[src/rtl/mem_arbiter.sv]
// Two-port memory arbiter: an instruction-fetch (IF) read port and a memory-access (MA)
// read/write port share one synchronous single-port RAM. MA normally has priority, but
// after MAX_CONSEC contested MA wins the IF port is forced through to avoid starvation.
module mem_arbiter #(
    parameter int unsigned ADDR_W     = 7,
    parameter int unsigned DATA_W     = 32,
    parameter int unsigned MAX_CONSEC = 4
) (
    input  logic              clk,
    input  logic              rst,

    // Instruction-fetch read port
    input  logic              if_req,
    input  logic [ADDR_W-1:0] if_addr,
    output logic              if_gnt,
    output logic              if_rvalid,
    output logic [DATA_W-1:0] if_rdata,

    // Memory-access read/write port
    input  logic              ma_req,
    input  logic              ma_we,
    input  logic [ADDR_W-1:0] ma_addr,
    input  logic [DATA_W-1:0] ma_wdata,
    output logic              ma_gnt,
    output logic              ma_rvalid,
    output logic [DATA_W-1:0] ma_rdata,

    // Memory side
    output logic              clka,
    output logic              ena,
    output logic              wea,
    output logic [ADDR_W-1:0] addra,
    output logic [DATA_W-1:0] dina,
    input  logic [DATA_W-1:0] douta,

    output logic              busy
);

    // Wide enough to hold 0..MAX_CONSEC; at least one bit even for MAX_CONSEC == 0.
    localparam int unsigned CNT_W = (MAX_CONSEC > 0) ? $clog2(MAX_CONSEC + 1) : 1;

    typedef enum logic [1:0] {
        StIdle,
        StIssue,
        StWait
    } state_e;

    typedef enum logic {
        OwnerIf,
        OwnerMa
    } owner_e;

    state_e            state_q, state_d;
    owner_e            owner_q, owner_d;
    logic [CNT_W-1:0]  cnt_q, cnt_d;

    logic              ena_q, ena_d;
    logic              wea_q, wea_d;
    logic [ADDR_W-1:0] addra_q, addra_d;
    logic [DATA_W-1:0] dina_q, dina_d;

    logic              if_gnt_q, if_gnt_d;
    logic              ma_gnt_q, ma_gnt_d;
    logic              if_rvalid_q, if_rvalid_d;
    logic              ma_rvalid_q, ma_rvalid_d;
    logic [DATA_W-1:0] if_rdata_q, if_rdata_d;
    logic [DATA_W-1:0] ma_rdata_q, ma_rdata_d;

    logic              cnt_sat;
    logic              ma_win;
    logic              if_win;

    // Arbitration decision; only acted upon in StIdle.
    always_comb begin
        cnt_sat = (cnt_q == CNT_W'(MAX_CONSEC));
        // MA wins whenever it asks, except when IF is also waiting and has been
        // passed over MAX_CONSEC times in a row.
        ma_win  = ma_req && !(if_req && cnt_sat);
        if_win  = if_req && !ma_win;
    end

    // Next-state and registered-output logic; pulses default low every cycle.
    always_comb begin
        state_d     = state_q;
        owner_d     = owner_q;
        cnt_d       = cnt_q;
        ena_d       = 1'b0;
        wea_d       = 1'b0;
        addra_d     = addra_q;
        dina_d      = dina_q;
        if_gnt_d    = 1'b0;
        ma_gnt_d    = 1'b0;
        if_rvalid_d = 1'b0;
        ma_rvalid_d = 1'b0;
        if_rdata_d  = if_rdata_q;
        ma_rdata_d  = ma_rdata_q;

        case (state_q)
            StIdle: begin
                if (ma_win) begin
                    state_d  = StIssue;
                    owner_d  = OwnerMa;
                    ena_d    = 1'b1;
                    wea_d    = ma_we;
                    addra_d  = ma_addr;
                    dina_d   = ma_wdata;
                    ma_gnt_d = 1'b1;
                    // Only a contested win counts towards the starvation limit.
                    cnt_d    = if_req ? cnt_q + CNT_W'(1) : '0;
                end else if (if_win) begin
                    state_d  = StIssue;
                    owner_d  = OwnerIf;
                    ena_d    = 1'b1;
                    wea_d    = 1'b0;
                    addra_d  = if_addr;
                    if_gnt_d = 1'b1;
                    cnt_d    = '0;
                end
            end

            StIssue: begin
                // Writes finish here; reads wait one cycle for douta.
                state_d = wea_q ? StIdle : StWait;
            end

            StWait: begin
                state_d = StIdle;
                if (owner_q == OwnerMa) begin
                    ma_rvalid_d = 1'b1;
                    ma_rdata_d  = douta;
                end else begin
                    if_rvalid_d = 1'b1;
                    if_rdata_d  = douta;
                end
            end

            default: begin
                state_d = StIdle;
            end
        endcase
    end

    // State register with synchronous active-low reset; reset aborts any transaction.
    always_ff @(posedge clk) begin
        if (!rst) begin
            state_q     <= StIdle;
            owner_q     <= OwnerIf;
            cnt_q       <= '0;
            ena_q       <= 1'b0;
            wea_q       <= 1'b0;
            addra_q     <= '0;
            dina_q      <= '0;
            if_gnt_q    <= 1'b0;
            ma_gnt_q    <= 1'b0;
            if_rvalid_q <= 1'b0;
            ma_rvalid_q <= 1'b0;
            if_rdata_q  <= '0;
            ma_rdata_q  <= '0;
        end else begin
            state_q     <= state_d;
            owner_q     <= owner_d;
            cnt_q       <= cnt_d;
            ena_q       <= ena_d;
            wea_q       <= wea_d;
            addra_q     <= addra_d;
            dina_q      <= dina_d;
            if_gnt_q    <= if_gnt_d;
            ma_gnt_q    <= ma_gnt_d;
            if_rvalid_q <= if_rvalid_d;
            ma_rvalid_q <= ma_rvalid_d;
            if_rdata_q  <= if_rdata_d;
            ma_rdata_q  <= ma_rdata_d;
        end
    end

    assign clka      = clk;
    assign ena       = ena_q;
    assign wea       = wea_q;
    assign addra     = addra_q;
    assign dina      = dina_q;
    assign if_gnt    = if_gnt_q;
    assign ma_gnt    = ma_gnt_q;
    assign if_rvalid = if_rvalid_q;
    assign ma_rvalid = ma_rvalid_q;
    assign if_rdata  = if_rdata_q;
    assign ma_rdata  = ma_rdata_q;
    assign busy      = (state_q != StIdle);

    // Grants are mutually exclusive and the starvation counter stays in range.
    a_gnt_excl: assert property (@(posedge clk) disable iff (!rst) !(if_gnt_q && ma_gnt_q));
    a_cnt_max: assert property (@(posedge clk) disable iff (!rst) cnt_q <= CNT_W'(MAX_CONSEC));

endmodule

[config.mk]
export PLATFORM = asap7
export DESIGN_NAME = mem_arbiter
export DESIGN_NICKNAME = d
export VERILOG_FILES = /design/src/rtl/mem_arbiter.sv
export SDC_FILE = /design/constraint.sdc
export NUM_CORES = 1
export LEC_CHECK = 0
export BUFFER_PORTS_ARGS = -buffer_cell BUFx2_ASAP7_75t_R
export CAP_MARGIN = 20
export CORE_AREA = 1 1 13.4 13.6
export CORNER = TC
export DETAILED_ROUTE_END_ITERATION = 10
export DIE_AREA = 0 0 14.4 14.6
export PLACE_DENSITY = 0.8
export RECOVER_POWER = 100
export SYNTH_ARGS = -nofsm -noshare
export SYNTH_HDL_FRONTEND = slang
export SYNTH_SLANG_ARGS = --single-unit
[constraint.sdc]
# times in ps, capacitances in fF
create_clock -name clk -period 350 [get_ports clk]
set_clock_uncertainty 10 [all_clocks]
set_input_delay 0 -clock clk [delete_from_list [all_inputs] [get_ports clk]]
set_output_delay 0 -clock clk [all_outputs]
set_load 3 [all_outputs]
Word level (Yosys, flattened, before mapping). Index checks and enable logic that the tools add are counted.

Add/subtract/negate cells: 1. Equality and inequality tests: 4. Mux-type cells: 16. Bitwise gates (word level): 3. Reduce and logical (&&, ||, !) cells: 16.

Operators with widths (count): 7-bit two-way mux (2); 2-bit AND reduction (6); 3-bit two-way mux (3); 1-bit two-way mux (7); 2-bit two-way mux (3); 2-bit one-hot mux with 2 select lines (1); 2-bit nonzero test (2); 3-bit by 1-bit adder with 3-bit output, second input constant (1); 3-bit == test, second input constant (1); 1-bit logical AND (3); 3-bit inequality test, second input constant (1); 1-bit NOT (3); 3-bit AND reduction (1); 3-bit OR reduction (1); 2-bit by 1-bit == test with 1-bit output, second input constant (1); 2-bit == test, second input constant (1); 1-bit zero test (2); 2-bit zero test (1).

Flip-flop bits (word level): 115. Input port bits: 83. Word-level logic and storage cells: 53.

Depth between registers and ports, before layout. Gate-level depths: netlist (run 1).

Depth after elaboration: 9. Depth in mapped cells: 6. Mapped depth without buffers: 4.

==> metrics.md, run 1 <==
| Metric | Value |
|---|---|
| Crit Path Class | flip-flop to primary output |
| Maximum VDD drop | ~0.0036 V |
| Synth cell types | 25 |
| Gr usage total | 0.09941 |
| Routed WL | between 2 and 2.5 mm |
| Adder-Cell Fraction of Synth Area | 0 |
| First-pass GRT wire length | roughly 2.7 mm |
| Setup repair after global routing missed its margin | no |
| Synth cell count leaders | 116 x INVx1, 115 x DFFHQNx1, 96 x OA211x2 |
| Slew Viols, Final | 0 |
| Initial Utilization | 0.4426 |
| F_max | 3166 MHz |
| Relative slew slack | 0.3474 |
| Post-Syn Area | between 60 and 70 sq um |
| Least-Margin Pin Slew | 208.8 ps |
| Worst hold path class | input pin to flip-flop |
| CP Cell Sequence | AND2x2, BUFx2, INVx1, BUFx2 |
| Most frequent CP cell | BUFx2 |
| Sequential cell area fraction in the yosys report | 0.4934 |
| Max-Cap Viols | 0 |
| Status | completed |
| Crit path time final | approximately 320 ps |
| Syn nets | about 600 |
| Leakage | between 100 and 150 nW |
| Main combinational cell family by area after synthesis | compound AO/OA/AOI/OAI gates |
| Critical Path Fanout Max | 34 |
| I/O pins | 194 |
| DR vias | around 7100 |
| TritonRoute pass-1 iters | 4 |
| Clk buf depth | 2 |
| Drt first-iter violations | ~160 |
| DP Wirelength | roughly 1 mm |
| CTS buffer count | 17 |
| Diodes inserted | 0 |
| Die height | between 10 and 15 um |
| Die Width | 14.40 um |
| Setup TNS | 0 ps |
| Total chip power | between 1 and 1.5 mW |
| Yosys top cell area share | 0.4934 |
| Core area | ~150 sq um |
| Arr. time, crit path | between 300 and 400 ps |
| Port buffer count | 193 |
| Final Core Density | 0.7284 |
| FF+latch count, synth | ~120 |
| Worst-path clk slew | around 14 ps |
| Vias in the first global route | 5898 |
| Total Nets Final | roughly 1100 |
| Async set or reset register ratio after synthesis | 0 |
| Simple-Gate Fraction of Synth Area | 0.1489 |
| Syn_area_per_cell | approximately 0.13 sq um |
| Post-synthesis compound-gate area fraction | 0.2229 |
| CP startpoint kind | flip-flop |
| H-tree depth | 4 |
| Synth top area cells | DFFHQNx1 49%, OA211x2 16%, NAND2x1 9.3%, INVx1 7.5%, AO21x1 4.2% |
| Clock Root Buffer | BUFx4 |
| Clock Latency Late Sink | 81 ps |
| Most common cell in the netlist | INVx1 |
| Filler cell count | 588 |
| Area grow syn2layout | 64.59% |
| Largest stage delay, worst path | 65 ps |
| Ys flop type | DFFHQNx1 |
| Cell taking the most area after synthesis | DFFHQNx1 |
| Overall die area | around 210 sq um |
| PwrDens | 9874 nW/um^2 |
| Crit path capture type | primary output |
| Crit path required time | between 300 and 400 ps |
| # DRC | 0 |
| Cell count after synthesis | around 520 |
| Final setup viols | 0 |
| Synthesis Warnings | 1 |
| Post-CTS Resized | 0 |
| Grt ovf | 0 |
| Routed Antenna Nets | 0 |
| Largest net degree at the start of global routing | 66 |
| Share of post-route cells with drive strength above 1 | 0.6547 |
| Cell Rows | 46 |
| Xor/xnor cell area share of the yosys netlist | 0.002360 |
| TritonCTS clock tree | done |
| Worst path slowest cell | BUFx2 |
| Final hold violation count | 0 |
| Final GP Congestion | about 0.60 |
| Hold WS | 5.100 ps |
| Crit-path leading delay family | buffers and inverters |
| Final worst path period share | 0.9026 |
| Vias per cell | around 6.1 |
| Buf/Inv on CP | 3 |
| Wirelength per Cell | 1.916 um |
[worst register-to-register path: cells and delay by family (launching register included)]
family | cells | stage delay [ps]
AOI/OAI and AO/OA | 2 | 107
buffers and inverters | 2 | 46
DFF | 1 | 69
and+or+nand+nor | 1 | 65
[metal layers]
layer  global-route usage  share of wire  wire, um
M6                      0              0         0
M3                 0.1974           0.54      1194
M7                      0              0         0
M4                0.04730           0.10       229
M2                 0.2023           0.31       686
M5                0.03933          0.044        97
[cells by family (layout without fill, tap and decap cells)]
kind of cell	Yosys count	count (layout)
XOR/XNOR	1	1
buffers and inverters	156	697
AO/OA/AOI/OAI	136	136
flip-flops	115	115
AND/OR/NAND/NOR	111	111
[cells in the final DEF, fill, tap and decap left out, types with 2 or more instances in the layout]
master / instances
BUFx2: 551
INVx1: 117
DFFHQNx1: 115
OA211x2: 96
NAND2x1: 72
AO21x1: 33
BUFx10: 19
OR3x1: 16
AND4x2: 7
AND2x2: 5
NOR2x1: 5
BUFx4f: 3
BUFx6f: 3
NAND2x2: 2
AND3x1: 2
AO32x1: 2
AND4x1: 2
INVx3: 2
[power by group]
group	switching, mW	internal, mW	leakage [nW]
combinational	0.109	0.128	76.1
clock	0.160	0.269	6.92
sequential	0.0128	0.426	25.6
[layout make-up]
class | instances | area (sq um) | share of cell area
clock buffer | 29 | 4.768 | 0.04262
inverter | 117 | 5.118 | 0.04574
sequential | 115 | 33.53 | 0.2998
multi-input combinational | 248 | 25.37 | 0.2268
tap | 92 | 2.683 | 0.02398
timing repair buffer | 549 | 40.26 | 0.3598
clock inverter | 2 | 0.1458 | 0.001303
[per-stage QoR]
stage          cell area (sq um)  instances  setup WS (ps)
6_report                   111.9       1152          34.09
3_3_place_gp               81.55        771          82.03
4_1_cts                    98.27        964          55.89
3_5_place_dp               81.55        771          76.49
5_1_grt                    111.9       1152          24.07
2_1_floorplan              67.97        519          115.9
[registers in the layout (all words and copies together), names as in the netlist, 2 cells and up]
name and flops:
dina 32, addra 7, if_rdata 32, ma_rdata 32, cnt_q 3, state_q 2
[worst paths after layout]
| check | startpoint | endpoint | slack [ps] | depth (start not counted) |
|---|---|---|---|---|
| worst max-delay path | state_q[1] | busy | 34 | 4 |
| worst min-delay path | ma_addr[4] | addra[4] | 5 | 6 |
| worst max register to register | cnt_q[0] | dina[30] | 41 | 5 |
| worst min register to register | wea | state_q[1] | 45 | 1 |
[timing repair]
item	CTS	global route
hold buffers	163	188
setup buffers	0	0
endpoints found under the hold margin	111	97
setup endpoints to repair	0	0
No activity file was read; power rests on OpenSTA's default activity.
==> run 2: changes to the inputs <==
--- a/config.mk
+++ b/config.mk
@@ -11,7 +11,7 @@
 export CORNER = TC
 export DETAILED_ROUTE_END_ITERATION = 10
 export DIE_AREA = 0 0 14.4 14.6
-export PLACE_DENSITY = 0.8
+export PLACE_DENSITY_LB_ADDON = 0.2
 export RECOVER_POWER = 100
 export SYNTH_ARGS = -nofsm -noshare
 export SYNTH_HDL_FRONTEND = slang
==> metrics.md, run 2 (synthesis results as in run 1) <==
| Metric | Value |
|---|---|
| Crit path capture type | flip-flop |
| Arr. time, crit path | roughly 410 ps |
| Largest net degree at the start of global routing | 66 |
| I/O pins | between 150 and 200 |
| Filler cell count | 658 |
| Crit-path leading delay family | compound AO/OA/AOI/OAI gates |
| Clock Latency Late Sink | approximately 110 ps |
| Die Width | approximately 14 um |
| Worst-path clk slew | about 15 ps |
| Setup repair after global routing missed its margin | no |
| # DRC | 0 |
| TritonRoute pass-1 iters | 4 |
| Most common cell after layout, fill and taps aside | BUFx2 |
| Area grow syn2layout | 66.24% |
| Failing checks | hold timing |
| Gr usage total | 0.09573 |
| CP startpoint kind | flip-flop |
| Grt ovf | 0 |
| Total Nets Final | 1135 |
| Relative slew slack | 0.3407 |
| Final worst path period share | 0.9266 |
| Port buffer count | 193 |
| Worst path slowest cell | OAI21x1 |
| Crit path required time | 438 ps |
| Final hold violation count | 89 |
| Initial Utilization | 0.4426 |
| PwrDens | ~10000 nW/um^2 |
| Drt first-iter violations | 226 |
| Buf/Inv on CP | 1 |
| Hold depth | 5 |
| Crit path time final | 324.3 ps |
| Overall die area | approximately 210 sq um |
| Die height | 14.60 um |
| Placed instance area | 81.46 sq um |
| Crit Path Class | flip-flop to flip-flop |
| Setup TNS | 0 ps |
| F_max | 3083 MHz |
| Cell Rows | 46 |
| Maximum VDD drop | ~0.0039 V |
| Status | finished with violations |
| Clock Root Buffer | BUFx4 |
| Commonest cells after routing, fill and taps aside | 550 x BUFx2, 116 x INVx1, 115 x DFFHQNx1 |
| Placed Cells | 770 |
| Final GP Congestion | ~0.56 |
| Largest stage delay, worst path | 91 ps |
| Routed Antenna Nets | 0 |
| TritonCTS clock tree | done |
| Wirelength per Cell | ~1.7 um |
| Vias per cell | about 6.0 |
| Finished Layout Cells | 1156 |
| Hold WS | -34.07 ps |
| Setup Fix Bufs, Post-CTS | 0 |
| Final setup viols | 0 |
| Slew Viols, Final | 0 |
| Share of post-route cells with drive strength above 1 | 0.6570 |
| DR vias | slightly below 7000 |
| Least-Margin Pin Slew | 211.0 ps |
| Diodes inserted | 0 |
| CP Cell Sequence | AND2x4, OAI21x1, AO33x2, BUFx2 |
| First-pass GRT wire length | roughly 2.6 mm |
| Fin area | approximately 110 sq um |
| Vias in the first global route | ~5800 |
| Critical Path Fanout Max | 37 |
| Worst hold path class | input pin to flip-flop |
| DP Wirelength | roughly 1.0 mm |
| Final Core Density | 0.7357 |
| Leakage | 110.6 nW |
| Routed WL | 1.975 mm |
| Worst path depth | 4 |
| Core area | between 150 and 200 sq um |
| Max-Cap Viols | 0 |
| H-tree depth | 4 |
| Reg2Reg Depth | 4 |
| CTS buffer count | 17 |
| Clk buf depth | 2 |
[run 2: path summary, 6_finish.rpt]
path | startpoint | endpoint | slack (ps)
min reg2reg | wea | state_q[1] | 42
max reg2reg | state_q[1] | cnt_q[2] | 26
max | state_q[1] | cnt_q[2] | 26
min | ma_wdata[24] | dina[24] | -34
[run 2: where the power goes]
group          leakage, nW  switching (mW)  total (mW)  internal [mW]
Sequential            25.6          0.0122       0.436          0.424
Combinational         76.7           0.105       0.233          0.128
Clock                 8.36           0.165       0.491          0.326
[run 2: cell type report]
cell class	count	area (sq um)	area share
Tap cell	92	2.683	0.02374
Inverter	117	5.132	0.04542
Clock buffer	28	5.438	0.04813
Multi-Input combinational cell	248	25.43	0.2250
Clock inverter	4	0.2916	0.002581
Sequential cell	115	33.53	0.2968
Timing Repair Buffer	552	40.49	0.3583
[run 2: metal layers]
layer / up-vias / wire length (um) / global-route usage
M3: 470 / 1004 / 0.1863
M1: 2754 / - / -
M7: - / 0 / 0
M5: 0 / 85 / 0.03458
M6: 0 / 0 / 0
M2: 3581 / 684 / 0.1995
M4: 119 / 201 / 0.04823
[run 2: stage by stage]
| stage | power (mW) | setup WS, ps |
|---|---|---|
| after floorplan | 0.5705 | 115.9 |
| after global placement | 0.6130 | 50.81 |
| after detailed placement | 0.6145 | 43.45 |
| after CTS | 1.122 | 41.89 |
| after global routing | 1.190 | 14.39 |
| final | 1.160 | 25.69 |
[run 2: repair_timing]
item	in CTS	in global routing
endpoints found under the hold margin	111	92
resized for setup	0	0
hold buffers	161	194
[run 2: worst reg2reg max path: cells and delay by family, from the launching register on]
kind | cells | stage delay (ps)
AO/OA/AOI/OAI | 2 | 172
buffers and inverters | 1 | 21
flip-flops | 1 | 63
AND/OR/NAND/NOR | 1 | 47
==> run 3: changes to the inputs <==
--- a/config.mk
+++ b/config.mk
@@ -11,6 +11,7 @@
 export CORNER = TC
 export DETAILED_ROUTE_END_ITERATION = 10
 export DIE_AREA = 0 0 14.4 14.6
+export GPL_TIMING_DRIVEN = 0
 export PLACE_DENSITY_LB_ADDON = 0.2
 export RECOVER_POWER = 100
 export SYNTH_ARGS = -nofsm -noshare
==> metrics.md, run 3 (synthesis results as in run 1) <==
| Metric | Value |
|---|---|
| Status | finished with violations |
| Failing checks | hold timing |
| Setup Fix Bufs, Post-CTS | 0 |
| Clock Latency Late Sink | approximately 100 ps |
| TritonRoute pass-1 iters | 4 |
| Routed wl M3 | ~1.1 mm |
| Core area | around 150 sq um |
| Filler cell count | 632 |
| Worst-path clk slew | between 10 and 15 ps |
| Largest net degree at the start of global routing | 17 |
| Crit Path Class | flip-flop to flip-flop |
| Arr. time, crit path | between 300 and 400 ps |
| Leakage | between 100 and 150 nW |
| Final hold violation count | 38 |
| Placed Cells | 803 |
| CP startpoint kind | flip-flop |
| Total chip power | between 1 and 1.5 mW |
| Cell Rows | 46 |
| Post-CTS Resized | 0 |
| Crit path capture type | flip-flop |
| Switch share | 0.2419 |
| Final Core Density | 0.7621 |
| # DRC | 0 |
| Grt ovf | 0 |
| Maximum VDD drop | 0.004376 V |
| Final worst path period share | 0.8576 |
| Relative slew slack | 0.8025 |
| Max-Cap Viols | 0 |
| TritonCTS clock tree | done |
| Final GP Congestion | 0.5572 |
| Crit path required time | 431 ps |
| Worst r2r src | state_q[1] |
| M4 wire length | about 200 um |
| M2 wire length | ~730 um |
| Vias in the first global route | about 6300 |
| First-pass GRT wire length | roughly 2.9 mm |
| Total net switching power | about 0.29 mW |
| Routed WL | roughly 2.1 mm |
| CP startpoint | state_q[1] |
| Routed Antenna Nets | 0 |
| Die height | 14.60 um |
| Die Width | around 14 um |
| Least-Margin Pin Slew | 63.22 ps |
| Worst Setup EP | addra[4] |
| Commonest cells after routing, fill and taps aside | 602 x BUFx2, 117 x INVx1, 115 x DFFHQNx1 |
| Setup TNS | 0 ps |
| Internal power | around 0.92 mW |
| Crit path time final | about 300 ps |
| Overall die area | about 210 sq um |
| Finished Layout Cells | 1210 |
| Share of post-route cells with drive strength above 1 | 0.6717 |
| F_max | 3332 MHz |
| I/O pins | roughly 190 |
| Reg2Reg Depth | 7 |
| Drt first-iter violations | ~130 |
| Most common cell after layout, fill and taps aside | BUFx2 |
| DR vias | between 7000 and 8000 |
| Setup repair after global routing missed its margin | no |
| DP Wirelength | approximately 1.2 mm |
| Part of the power in the clock network | 0.440 |
| Gr usage total | 0.1048 |
| Wirelength per Cell | 1.748 um |
| Initial Utilization | 0.4426 |
| Worst hold path class | input pin to flip-flop |
| Slew Viols, Final | 0 |
| Diodes inserted | 0 |
| Final setup viols | 0 |
| PwrDens | approximately 10000 nW/um^2 |
| Vias per cell | between 5 and 6 |
| Critical Path Fanout Max | 10 |
| Logic pwr share | 0.199 |
| Port buffer count | between 150 and 200 |
| Sequential share of power | 0.361 |
| FF-to-FF setup slack | 50 ps |
| Total Nets Final | ~1200 |
| Reg-to-reg critical path endpoint | addra[4] |
| Hold WS | -52.88 ps |
| Area grow syn2layout | 72.20% |
==> run 3: cell types whose count changed in the layout (fill, tap and decap cells not counted), moves of 2 or more <==
cell | before | now
BUFx2 | 550 | 602
BUFx4f | 1 | 5
BUFx6f | 3 | 1
BUFx4 | 0 | 4
BUFx3 | 2 | 0
==> run 3: power groups by stage <==
stage               Combinational (mW)  Sequential, mW  Clock (mW)
detailed placement               0.170           0.448      0.0109
floorplan                        0.116           0.447     0.00725
finish                           0.242           0.438       0.534
global placement                 0.169           0.448      0.0109
global route                     0.252           0.438       0.550
CTS                              0.205           0.438       0.535
==> run 3: stage by stage <==
step,setup slack (ps),instance area [sq um]
floorplan,115.9,67.97
global placement,105.0,84.65
detailed placement,103.0,84.65
CTS,59.96,103.2
global route,40.49,117.0
finish,49.84,117.0
==> run 3: worst min-delay path by stage <==
stage               start     endpoint  slack, ps  cells past startpoint
3_3_place_gp        ma_we          wea         14                      2
3_5_place_dp        ma_we          wea         14                      2
2_1_floorplan       ma_we          wea         -3                      1
6_report       ma_addr[5]     addra[5]        -53                      4
4_1_cts          douta[4]  if_rdata[4]        -83                      2
5_1_grt        ma_addr[1]     addra[1]        -57                      4
==> run 3: worst max-delay path: stages, from the launching register on <==
cell and delay (ps):
DFFHQNx1 60, AND2x2 40, OAI21x1 36, BUFx2 31
BUFx2 35, NAND2x1 19, AND4x2 35, BUFx2 18
==> run 3: area by class of cell <==
type | instances | area (sq um) | share of cell area
repair buffers | 563 | 41.04 | 0.3506
plain buffers | 39 | 3.003 | 0.02566
flip-flops and latches | 115 | 33.53 | 0.2865
inverters | 117 | 5.118 | 0.04372
clock buffers | 33 | 6.138 | 0.05244
clock inverters | 3 | 0.2187 | 0.001868
multi-input cells | 248 | 25.31 | 0.2162
well taps | 92 | 2.683 | 0.02292
==> run 3: what timing repair did <==
| action | in CTS | in global routing |
|---|---|---|
| hold buffers | 168 | 204 |
| endpoints found under the hold margin | 115 | 97 |
| setup endpoints to repair | 0 | 0 |
==> run 3: per-layer routing <==
layer  global-route usage  part of all wire
M3                 0.2158              0.51
M2                 0.2020              0.35
M7                      0                 0
M6                      0                 0
M5                0.04545             0.052
M4                0.04842             0.094
